==> src/rtl/fetch_stage.sv <==
// fetch_stage: owns the program counter, issues sequential word fetches to
// instruction memory, buffers in-order responses in a small queue and hands
// (insn, pc) pairs to decode. A redirect flushes the queue and drops every
// response still in flight for the old stream.
// Optional feature macro: FETCH_MISALIGN_TRAP_EN. When defined, a misaligned
// redirect target halts fetch and delivers one faulting NOP entry; otherwise
// the target's low two bits are simply cleared.

module fetch_stage #(
  parameter int              XLEN     = 32,
  parameter int              DEPTH    = 4,
  parameter logic [XLEN-1:0] RESET_PC = '0
) (
  input  logic            clk,
  input  logic            rst,
  output logic            imem_req_valid,
  input  logic            imem_req_ready,
  output logic [XLEN-1:0] imem_req_addr,
  input  logic            imem_rsp_valid,
  input  logic [31:0]     imem_rsp_data,
  input  logic            redirect_valid,
  input  logic [XLEN-1:0] redirect_pc,
  output logic            insn_valid,
  input  logic            insn_ready,
  output logic [31:0]     insn,
  output logic [XLEN-1:0] pc,
  output logic            fetch_fault
);

  localparam int AW = (DEPTH > 1) ? $clog2(DEPTH) : 1;
  localparam int CW = AW + 1;

  logic [XLEN-1:0] pc_q, pc_d;
  logic [XLEN-1:0] rspPc_q, rspPc_d;
  logic [AW-1:0]   rdPtr_q, rdPtr_d, wrPtr_q, wrPtr_d;
  logic [CW-1:0]   count_q, count_d;
  logic [CW-1:0]   outstanding_q, outstanding_d;
  logic [CW-1:0]   discard_q, discard_d;

  logic [31:0]     insnMem [DEPTH];
  logic [XLEN-1:0] pcMem   [DEPTH];

  logic            reqFire, rspLive, rspKeep, rspDrop, deqFire, enq;
  logic            haltedNow, faultEnq;
  logic [31:0]     enqInsn;
  logic [XLEN-1:0] enqPc, redirTarget;

`ifdef FETCH_MISALIGN_TRAP_EN
  logic halted_q, halted_d, faultPend_q, faultPend_d;
  logic redirHalt;
  logic faultMem [DEPTH];

  // The fault entry waits until every stale response has been dropped, so it
  // lands in an empty queue and reports the raw misaligned target.
  assign redirTarget = redirect_pc;
  assign redirHalt   = (redirect_pc[1:0] != 2'b00);
  assign haltedNow   = halted_q;
  assign faultEnq    = faultPend_q && (discard_q == '0);
  assign fetch_fault = insn_valid && faultMem[rdPtr_q];
`else
  logic unusedRedirLsb;

  assign unusedRedirLsb = ^redirect_pc[1:0];
  assign redirTarget    = {redirect_pc[XLEN-1:2], 2'b00};
  assign haltedNow      = 1'b0;
  assign faultEnq       = 1'b0;
  assign fetch_fault    = 1'b0;
`endif

  // Requests are capped so queued plus in-flight words never exceed DEPTH,
  // which guarantees a free slot for every response that comes back.
  assign imem_req_valid = !rst && !haltedNow &&
                          ((int'(count_q) + int'(outstanding_q)) < DEPTH);
  assign imem_req_addr  = pc_q;
  assign reqFire        = imem_req_valid && imem_req_ready;

  // A response with nothing outstanding belongs to a pre-reset request.
  assign rspLive = imem_rsp_valid && (outstanding_q != '0);
  assign rspDrop = rspLive && (discard_q != '0);
  assign rspKeep = rspLive && (discard_q == '0);

  // Responses come back in order, so the pc of the next kept response is
  // tracked by a counter restarted at every redirect target.
  assign enq     = rspKeep || faultEnq;
  assign enqInsn = faultEnq ? 32'h0000_0013 : imem_rsp_data;
  assign enqPc   = faultEnq ? pc_q : rspPc_q;

  assign insn_valid = (count_q != '0);
  assign deqFire    = insn_valid && insn_ready;
  assign insn       = insn_valid ? insnMem[rdPtr_q] : '0;
  assign pc         = insn_valid ? pcMem[rdPtr_q]   : '0;

  // Next-state logic; a redirect overrides every other update this cycle.
  always_comb begin
    pc_d          = pc_q;
    rspPc_d       = rspPc_q;
    rdPtr_d       = rdPtr_q;
    wrPtr_d       = wrPtr_q;
    count_d       = count_q;
    discard_d     = discard_q;
    outstanding_d = outstanding_q + CW'(reqFire) - CW'(rspLive);
`ifdef FETCH_MISALIGN_TRAP_EN
    halted_d      = halted_q;
    faultPend_d   = faultPend_q;
`endif
    if (redirect_valid) begin
      pc_d      = redirTarget;
      rspPc_d   = redirTarget;
      rdPtr_d   = '0;
      wrPtr_d   = '0;
      count_d   = '0;
      discard_d = outstanding_d;
`ifdef FETCH_MISALIGN_TRAP_EN
      halted_d    = redirHalt;
      faultPend_d = redirHalt;
`endif
    end else begin
      if (reqFire) pc_d = pc_q + XLEN'(4);
      if (rspDrop) discard_d = discard_q - CW'(1);
      if (rspKeep) rspPc_d = rspPc_q + XLEN'(4);
      if (enq)     wrPtr_d = wrPtr_q + AW'(1);
      if (deqFire) rdPtr_d = rdPtr_q + AW'(1);
      count_d = count_q + CW'(enq) - CW'(deqFire);
`ifdef FETCH_MISALIGN_TRAP_EN
      if (faultEnq) faultPend_d = 1'b0;
`endif
    end
  end

  // Control state with synchronous reset.
  always_ff @(posedge clk) begin
    if (rst) begin
      pc_q          <= RESET_PC;
      rspPc_q       <= RESET_PC;
      rdPtr_q       <= '0;
      wrPtr_q       <= '0;
      count_q       <= '0;
      outstanding_q <= '0;
      discard_q     <= '0;
`ifdef FETCH_MISALIGN_TRAP_EN
      halted_q      <= 1'b0;
      faultPend_q   <= 1'b0;
`endif
    end else begin
      pc_q          <= pc_d;
      rspPc_q       <= rspPc_d;
      rdPtr_q       <= rdPtr_d;
      wrPtr_q       <= wrPtr_d;
      count_q       <= count_d;
      outstanding_q <= outstanding_d;
      discard_q     <= discard_d;
`ifdef FETCH_MISALIGN_TRAP_EN
      halted_q      <= halted_d;
      faultPend_q   <= faultPend_d;
`endif
    end
  end

  // Queue storage; outputs are masked while empty, so no reset is needed.
  always_ff @(posedge clk) begin
    if (!rst && !redirect_valid && enq) begin
      insnMem[wrPtr_q] <= enqInsn;
      pcMem[wrPtr_q]   <= enqPc;
`ifdef FETCH_MISALIGN_TRAP_EN
      faultMem[wrPtr_q] <= faultEnq;
`endif
    end
  end

endmodule

==> config.mk <==
export PLATFORM = asap7
export DESIGN_NAME = fetch_stage
export DESIGN_NICKNAME = d
export VERILOG_FILES = /design/src/rtl/fetch_stage.sv
export SDC_FILE = /design/constraint.sdc
export NUM_CORES = 1
export LEC_CHECK = 0
export CAP_MARGIN = 5
export CORE_ASPECT_RATIO = 0.75
export CORE_MARGIN = 1
export CORE_UTILIZATION = 68
export CORNER = TC
export CTS_CLUSTER_SIZE = 12
export DETAILED_ROUTE_END_ITERATION = 10
export DONT_BUFFER_PORTS = 1
export PLACE_DENSITY = 0.87
export SKIP_LAST_GASP = 1
export SLEW_MARGIN = 10
export SYNTH_ARGS = -nofsm -noshare
export SYNTH_HDL_FRONTEND = slang
export SYNTH_SLANG_ARGS = --single-unit
==> constraint.sdc <==
# times in ps, capacitances in fF
create_clock -name clk -period 830 [get_ports clk]
set_clock_uncertainty 20 [all_clocks]
set_input_delay 41.5 -clock clk [delete_from_list [all_inputs] [get_ports clk]]
set_output_delay 41.5 -clock clk [all_outputs]
set_load 10 [all_outputs]
==> results of run 1 <==
-- Yosys cell counts (all sizes together) --
cell and instances:
AO21 46, NOR2 56, NAND3 3, AOI211 2
AO211 1, XNOR2 18, OAI21 12, NOR3 4
OA21 239, DFFHQN 323, OR3 41, AND5 3
AND4 8, MAJ 1, AO22 18, AO31 1
AND3 18, OA31 5, OAI22 3, TIELO 1
BUF 155, FA 2, INV 187, OA211 130
AOI21 61, OR4 32, NAND2 308, OR2 15
AND2 74, XOR2 11, OR5 12, AO32 27
AO221 8
-- stage by stage --
stage          power, mW  utilization [%]  instances  instance area, um^2
6_report            1.55             79.3       2234                  264
5_1_grt             1.59             79.3       2234                  264
2_1_floorplan       1.04                -       1829                  232
3_5_place_dp        1.06             67.7       1803                  226
4_1_cts             1.54             79.0       2218                  263
3_3_place_gp        1.06             67.7       1803                  226
-- cell type report --
cell class	instances	area (um^2)
tap	116	3.38
timing repair buffer	400	29.8
clock buffer	44	10.5
fill	1363	68.8
inverter	187	8.19
tie	5	0.219
multi-input combinational	1159	118
sequential	323	94.2
-- worst max path at each step --
| stage | depth (start not counted) | start | endpoint | slack [ps] |
|---|---|---|---|---|
| 6_report | 3 | flop | insn[5] | 222 |
| 4_1_cts | 3 | flop | insn[9] | 226 |
| 2_1_floorplan | 9 | outstanding_q[1]$_SDFF_PP0_ | count_q[2]$_SDFF_PP0_ | 461 |
| 3_5_place_dp | 7 | outstanding_q[1]$_SDFF_PP0_ | insnMem[1][9]$_DFFE_PP_ | 325 |
| 3_3_place_gp | 3 | flop | insn[9] | 330 |
| 5_1_grt | 3 | flop | insn[5] | 204 |
-- routing by layer --
metal | track usage, % | up-vias | routed length, um
M2 | 32.7 | 9384 | 1680
M1 | - | 6668 | -
M3 | 31.5 | 1409 | 2630
M4 | 4.24 | 267 | 712
M6 | 0 | 0 | 0
M7 | 0 | - | 0
M5 | 3.40 | 2 | 234
-- state kept, by name (all words and copies together), names as in the netlist, named ones only --
register	count
imem_req_addr	30
insnMem	128
wrPtr_q	2
outstanding_q	3
rdPtr_q	2
count_q	3
discard_q	3
pcMem	120
rspPc_q	30
-- worst max-delay path: stages, from the launching register on --
cell	delay, ps
DFFHQNx2	149
INVx2	143
OA211x2	95
OA21x2	44
-- power by group through the flow --
| stage | clock [mW] | combinational (mW) | sequential, mW |
|---|---|---|---|
| floorplan | 0 | 0.383 | 0.656 |
| global placement | 0 | 0.392 | 0.666 |
| detailed placement | 0 | 0.397 | 0.667 |
| CTS | 0.430 | 0.457 | 0.655 |
| global route | 0.446 | 0.482 | 0.660 |
| finish | 0.431 | 0.466 | 0.657 |
-- logic make-up (layout without fill, tap and decap cells) --
group | Yosys count | in the layout | synth area share (%)
and+or+nand+nor | 574 | 574 | 22.3
AOI/OAI and AO/OA | 553 | 553 | 26.3
buffers and inverters | 342 | 631 | 8.58
DFF | 323 | 323 | 40.6
xor gates and xnor gates | 29 | 29 | 2.01
adders and majority gates | 3 | 3 | 0.232
other | 1 | 5 | 0.0188
-- repair_timing --
action,in CTS,in global routing
hold endpoints to repair,203,23
setup buffers,0,0
hold buffers,371,16
setup endpoints to repair,0,0
==> results.md, run 1 <==
- Outcome: finished clean
- CTS Root Cell: BUFx8
- Wirelength per Cell: 2.36 um
- Worst hold path class: in -> reg
- R2r setup slk: 283 ps
- Crit Path Class: reg -> out
- FMAX: 1640 MHz
- Max Slew Vio Count: 0
- Nets@finish: 2178
- Worst Reg-to-Reg Cells: 8
- Die span in x: 23.3 um
- Vias per cell: 7.94
- Starting DRT DRC Count: 437
- Worst R2R Start: outstanding_q[1]$_SDFF_PP0_
- Share of the synthesized area in the top cell type: 40.6%
- RSZ-0062 raised after global routing: false
- Most frequent cells in the layout: BUFx2, DFFHQNx1, NAND2x1, OA21x2, INVx1
- First-pass DRT Iterations: 4
- IO buf count: 0
- First-pass GRT wire length: 8140 um
- Total core area: 333 um^2
- Setup WS pre-CTS: 325 ps
- Global route total overflow: 0
- Pleak: 259 nW
- Final WS setup: 222 ps
- Post-cts sizing count: 0
- Crit. End Element: output port
- Slew headroom: 8.40%
- Cells after synthesis: 1825
- Sw Pwr: 0.477 mW
- PD cells: 5880 nW/um^2
- Critical path required time: 769 ps
- Hpwl dp: 2760 um
- Ant diodes: 0
- Initial Util: 69.7%
- Total Die Area: 420 um^2
- WHS: 3.93 ps
- Sequential-to-total area share from yosys stat: 40.6%
- Rows: 58
- Hold worst-path end: insnMem[1][18]$_DFFE_PP_
- Chip height: 18.0 um
- Synthesized area: 232 um^2
- Vias in the first global route: 16200
- Internal cell power: 1.08 mW
- H-Tree Depth: 1
- Worst vdd ir: 3.28 mV
- MaxCap Viol Count: 0
- TritonCTS clock tree: done
- Maximum clock insertion buffer count: 3
- # DRC: 0
- Crit path DAT: 547 ps
- Post-route setup TNS: 0 ps
- Routed WL: 5270 um
- Worst-margin pin slew: 293 ps
- Top cell type by total area after synthesis: DFFHQNx1
- Clock share of power: 27.7%
- Num CTS Buffers: 30
- Ys Warns: 1
- Worst hold stages: 5
- Synth top area cells: DFFHQNx1, NAND2x1, OA21x2
- Via count: 17700
- Endpoints failing hold: 0
- Distinct cell type count after synthesis: 39
- Minimum clock period: 608 ps
- Syn_area_per_cell: 0.127 um^2
- CTS clock-pin slew for the worst setup and hold paths: 13 ps
- Sw frac: 30.7%
- Antenna viol nets, final: 0
- Final-report setup violation count: 0
- Gp weighted congestion: 0.571
- Total GRT Usage: 14.8%
- Syn-to-layout area delta: 13.8%
- Pin count of the biggest net entering global routing: 108
- FF-to-FF End: insnMem[1][4]$_DFFE_PP_
- Share of cells above drive strength 1: 44.5%
- Tcrit/Tclk final: 73.3%
- # clock sinks: 323
- Io pins: 169
- Hold_sp: imem_rsp_data[18]
- Worst-skew pair later-pin latency: 101 ps
- Seq cells post-synth: 323
- Setup crit start kind: flop
- Commonest non-fill, non-tap cell in the layout: BUFx2
- Combinational share of power: 30.0%
- Worst-path fanout max: 63
- Seq pwr share: 42.3%
Power figures use the tool's default switching activity.
==> inputs of run 2 (changes only) <==
Settings changed: CORE_UTILIZATION 68 to 64, PLACE_DENSITY 0.87 to 0.82.
Clock period 830 ps to 600 ps, I/O delays scaled along.
==> results.md, run 2 (synthesized netlist as in run 1, its figures left out) <==
- Chip height: 18.5 um (was 18.0 um)
- Most frequent cells in the layout: BUFx2, DFFHQNx1, NAND2x1, OA21x2, INVx1 (unchanged)
- Worst vdd ir: 4.67 mV (was 3.28 mV)
- Ant diodes: 0 (unchanged)
- IO buf count: 0 (unchanged)
- Tcrit/Tclk final: 98.1%
- Io pins: 169 (unchanged)
- Nets@finish: 2229 (was 2178)
- Worst-margin pin slew: 512 ps (was 293 ps)
- Total GRT Usage: 13.5% (was 14.8%)
- Die span in x: 24.0 um (was 23.3 um)
- PD cells: 8020 nW/um^2 (was 5880 nW/um^2)
- Critical path required time: 660 ps (was 769 ps)
- Pleak: 264 nW (was 259 nW)
- Outcome: complete, but fails checks (was finished clean)
- # clock sinks: 323 (unchanged)
- First-pass DRT Iterations: 4 (unchanged)
- Total core area: 355 um^2 (was 333 um^2)
- Global route total overflow: 0 (unchanged)
- M3 wire length: 2520 um (was 2630 um)
- Crit Path Class: reg -> reg (was reg -> out)
- DRT M2 WL: 1770 um (was 1680 um)
- Post-cts sizing count: 0 (unchanged)
- Final WS setup: 11.6 ps (was 222 ps)
- Max Slew Vio Count: 87 (was 0)
- First-pass GRT wire length: 7930 um (was 8140 um)
- Vias in the first global route: 15900 (was 16200)
- # DRC: 0 (unchanged)
- Commonest non-fill, non-tap cell in the layout: BUFx2 (unchanged)
- Core Util, Final: 75.6% (was 79.3%)
- Endpoints failing hold: 0 (unchanged)
- Worst hold path class: in -> reg (unchanged)
- Footprint of the multi-input gates: 118 um^2 (unchanged)
- Via count: 17600 (was 17700)
- Worst-skew pair later-pin latency: 102 ps (was 101 ps)
- Vias per cell: 7.68 (was 7.94)
- Setup WS pre-CTS: 177 ps (was 325 ps)
- Largest reg by FF count: insnMem (unchanged)
- H-Tree Depth: 1 (unchanged)
- Failing checks: max-slew violations
- Initial Util: 65.4% (was 69.7%)
- FMAX: 1700 MHz
- Starting DRT DRC Count: 446 (was 437)
- Rows: 60 (was 58)
- Total power: 2.15 mW (was 1.55 mW)
- TritonCTS clock tree: done (unchanged)
- Largest register FFs: 128 (unchanged)
- CTS clock-pin slew for the worst setup and hold paths: 14 ps (was 13 ps)
- Total Die Area: 444 um^2 (was 420 um^2)
- Wirelength per Cell: 2.27 um (was 2.36 um)
- Register Area: 94.2 um^2 (unchanged)
- Largest regs: insnMem (128), pcMem (120) (unchanged)
- Pin count of the biggest net entering global routing: 108 (unchanged)
- Slew headroom: -60.1% (was 8.40%)
- M4 routed WL: 687 um (was 712 um)
- WHS: 0.654 ps (was 3.93 ps)
- Gp weighted congestion: 0.565 (was 0.571)
- Antenna viol nets, final: 0 (unchanged)
- Crit. End Element: flop (was output port)
- Crit path DAT: 648 ps (was 547 ps)
- RSZ-0062 raised after global routing: false (unchanged)
- Fillers: 1534 (was 1363)
- Minimum clock period: 588 ps
- Final-report setup violation count: 0 (unchanged)
- CTS Root Cell: BUFx8 (unchanged)
- Syn-to-layout area delta: 15.6% (was 13.8%)
- Share of cells above drive strength 1: 45.8% (was 44.5%)
- Worst-path fanout max: 107 (was 63)
- Num CTS Buffers: 30 (unchanged)
- Hpwl dp: 2820 um (was 2760 um)
- MaxCap Viol Count: 0 (unchanged)
- Setup crit start kind: flop (unchanged)
- Maximum clock insertion buffer count: 3 (unchanged)
- Post-route setup TNS: 0 ps (unchanged)
- Routed WL: 5190 um (was 5270 um)
-- run 2: worst paths after layout --
path | endpoint | startpoint | cells past startpoint | slack [ps]
max reg2reg | insnMem[1][8]$_DFFE_PP_ | outstanding_q[1]$_SDFF_PP0_ | 8 | 12
min reg2reg | pcMem[0][28]$_DFFE_PP_ | pcMem[0][28]$_DFFE_PP_ | 1 | 35
max | insnMem[1][8]$_DFFE_PP_ | outstanding_q[1]$_SDFF_PP0_ | 8 | 12
min | discard_q[2]$_SDFFE_PP0P_ | imem_rsp_valid | 5 | 0.7
-- run 2: worst max-delay path: stages, from the launching register on --
cell	delay, ps
DFFHQNx1	77
NAND3x1	46
NAND3x1	21
BUFx3	47
OR4x1	50
BUFx6f	29
NAND2x1	66
OA21x2	32
BUFx2	21
-- run 2: repair_timing --
item,CTS,global route
endpoints found under the hold margin,210,45
hold buffers,374,52
setup buffers,0,0
-- run 2: metal layers --
| metal | share of wire, % | GRT usage (%) |
|---|---|---|
| M7 | 0 | 0 |
| M6 | 0 | 0 |
| M5 | 4.0 | 2.89 |
| M4 | 13 | 3.72 |
| M3 | 49 | 27.8 |
| M2 | 34 | 31.1 |
-- run 2: metrics by stage --
stage          instances  instance area [um^2]
3_5_place_dp        1819                   227
2_1_floorplan       1829                   232
4_1_cts             2237                   265
5_1_grt             2289                   268
6_report            2289                   268
3_3_place_gp        1819                   227
-- run 2: cell type report --
cell class,instances,area share (%)
multi-input cells,1159,44.0
well taps,120,1.30
clock buffers,44,3.89
inverters,187,3.05
tie cells,5,0.0815
flip-flops and latches,323,35.1
repair buffers,451,12.6
-- run 2: power breakdown --
group / switching (mW) / internal [mW] / leakage (nW)
clock network: 0.243 / 0.356 / 15.9
registers: 0.0910 / 0.814 / 70.7
logic: 0.326 / 0.323 / 178
total: 0.661 / 1.49 / 264
==> inputs of run 3 (changes only) <==
Settings changed: CORE_ASPECT_RATIO 0.75 to 1.75.
==> results.md, run 3 (synthesized netlist as in run 1, its figures left out) <==
- Outcome: finished clean (was complete, but fails checks)
- Largest register FFs: 128 (unchanged)
- WHS: 3.38 ps (was 0.654 ps)
- Routed WL: 5310 um (was 5190 um)
- Wirelength per Cell: 2.26 um (was 2.27 um)
- Commonest non-fill, non-tap cell in the layout: BUFx2 (unchanged)
- Post-cts sizing count: 0 (unchanged)
- Most frequent cells in the layout: BUFx2, DFFHQNx1, NAND2x1, OA21x2, INVx1 (unchanged)
- Critical path required time: 550 ps (was 660 ps)
- Worst vdd ir: 3.20 mV (was 4.67 mV)
- Tcrit/Tclk final: 80.8% (was 98.1%)
- Pleak: 264 nW (about the same)
- Share of cells above drive strength 1: 45.7% (was 45.8%)
- Buf+Inv Stages, Crit Path: 1 (was 3)
- Chip height: 27.2 um (was 18.5 um)
- Worst hold path class: in -> reg (unchanged)
- PD cells: 7980 nW/um^2 (was 8020 nW/um^2)
- # clock sinks: 323 (unchanged)
- Crit path largest cell delay: 126 ps (was 77 ps)
- Footprint of the multi-input gates: 118 um^2 (unchanged)
- Via count: 17600 (about the same)
- Syn-to-layout area delta: 16.3% (was 15.6%)
- MaxCap Viol Count: 0 (unchanged)
- Largest regs: insnMem (128), pcMem (120) (unchanged)
- Vias in the first global route: 16600 (was 15900)
- Io pins: 169 (unchanged)
- Final-report setup violation count: 0 (unchanged)
- Die span in x: 16.4 um (was 24.0 um)
- Max Slew Vio Count: 0 (was 87)
- Gp weighted congestion: 0.581 (was 0.565)
- Endpoints failing hold: 0 (unchanged)
- RSZ-0062 raised after global routing: false (unchanged)
- Initial Util: 64.4% (was 65.4%)
- First-pass GRT wire length: 8070 um (was 7930 um)
- Largest delay contributor family on the critical path: flip-flops (was simple AND/OR/NAND/NOR gates)
- Pin count of the biggest net entering global routing: 108 (unchanged)
- IO buf count: 0 (unchanged)
- Crit. End Element: output port (was flop)
- Rows: 93 (was 60)
- Hpwl dp: 2910 um (was 2820 um)
- Starting DRT DRC Count: 421 (was 446)
- Largest reg by FF count: insnMem (unchanged)
- FMAX: 2060 MHz (was 1700 MHz)
- H-Tree Depth: 1 (unchanged)
- Minimum clock period: 485 ps (was 588 ps)
- Slew headroom: 20.8% (was -60.1%)
- Total Die Area: 446 um^2 (was 444 um^2)
- Critical Path Slowest Stage Cell: DFFHQNx3 (was DFFHQNx1)
- Crit Path Class: reg -> out (was reg -> reg)
- CTS clock-pin slew for the worst setup and hold paths: 12 ps (was 14 ps)
- # DRC: 0 (unchanged)
- Post-route setup TNS: 0 ps (unchanged)
- Total GRT Usage: 13.7% (was 13.5%)
- Fillers: 1490 (was 1534)
- First-pass DRT Iterations: 4 (unchanged)
- Nets@finish: 2225 (was 2229)
- Crit path DAT: 435 ps (was 648 ps)
- Cell area after layout: 270 um^2 (was 268 um^2)
- DP Area: 229 um^2 (was 227 um^2)
- Antenna viol nets, final: 0 (unchanged)
- Maximum clock insertion buffer count: 3 (unchanged)
- Ant diodes: 0 (unchanged)
- Worst-path cell chain: BUFx6f, OA211x2, OA21x2 (was NAND3x1, NAND3x1, BUFx3, OR4x1, BUFx6f, NAND2x1, OA21x2, BUFx2)
- Worst-path fanout max: 57 (was 107)
- CTS Root Cell: BUFx8 (unchanged)
- Total core area: 361 um^2 (was 355 um^2)
- Setup crit start kind: flop (unchanged)
- Vias per cell: 7.49 (was 7.68)
- Num CTS Buffers: 30 (unchanged)
- Register Area: 94.2 um^2 (unchanged)
- TritonCTS clock tree: done (unchanged)
- Worst-margin pin slew: 253 ps (was 512 ps)
- Worst-skew pair later-pin latency: 98 ps (was 102 ps)
- Global route total overflow: 0 (unchanged)
run 3: cell types whose count changed in the layout (fill, tap and decap cells not counted):
cell,change
BUFx3,-3
BUFx2,-1
run 3: layer usage:
layer	GRT usage, %	up-vias	wire, um
M7	0	-	0
M6	0	0	0
M5	4.17	0	228
M4	3.33	192	559
M3	31.6	1255	2870
M2	26.9	9403	1640
M1	-	6762	-
run 3: stage by stage:
stage          util, %  power [mW]  setup WS, ps  std cells
2_1_floorplan        -        1.44           231       1829
3_3_place_gp      63.4        1.46           179       1882
3_5_place_dp      63.4        1.47           175       1882
4_1_cts           74.1        2.14           133       2314
5_1_grt           74.9        2.20           105       2351
6_report          74.9        2.15           115       2351
run 3: path summary, 6_finish.rpt:
path	endpoint	cells after the start	slack, ps	from
worst max-delay path	insn[7]	3	115	flop
worst min register to register	pcMem[0][3]$_DFFE_PP_	1	35	pcMem[0][3]$_DFFE_PP_
worst min-delay path	outstanding_q[2]$_SDFF_PP0_	3	3	rst
worst max register to register	insnMem[1][17]$_DFFE_PP_	8	142	outstanding_q[1]$_SDFF_PP0_
run 3: repair_timing:
item | 4_1_cts | 5_1_grt
setup buffers | 0 | 0
hold buffers | 388 | 37
endpoints found under the hold margin | 206 | 42
run 3: area by class of cell:
type,count,share of cell area (%)
clock buffers,44,3.87
inverters,187,3.03
flip-flops and latches,323,34.9
multi-input cells,1159,43.7
tie cells,5,0.0810
repair buffers,447,12.4
well taps,186,2.01
run 3: power by group:
part	total, mW	switching [mW]	internal, mW
combinational	0.653	0.328	0.326
sequential	0.906	0.0907	0.815
clock	0.595	0.239	0.356
total	2.15	0.658	1.50
run 3: worst reg2reg max path: stages (launching register included):
cell and delay [ps]:
DFFHQNx1 76, NAND3x1 46, NAND3x1 21, BUFx3 43, OR4x1 60, BUFx6f 62, NAND2x1 67, OA21x2 27
BUFx2 19
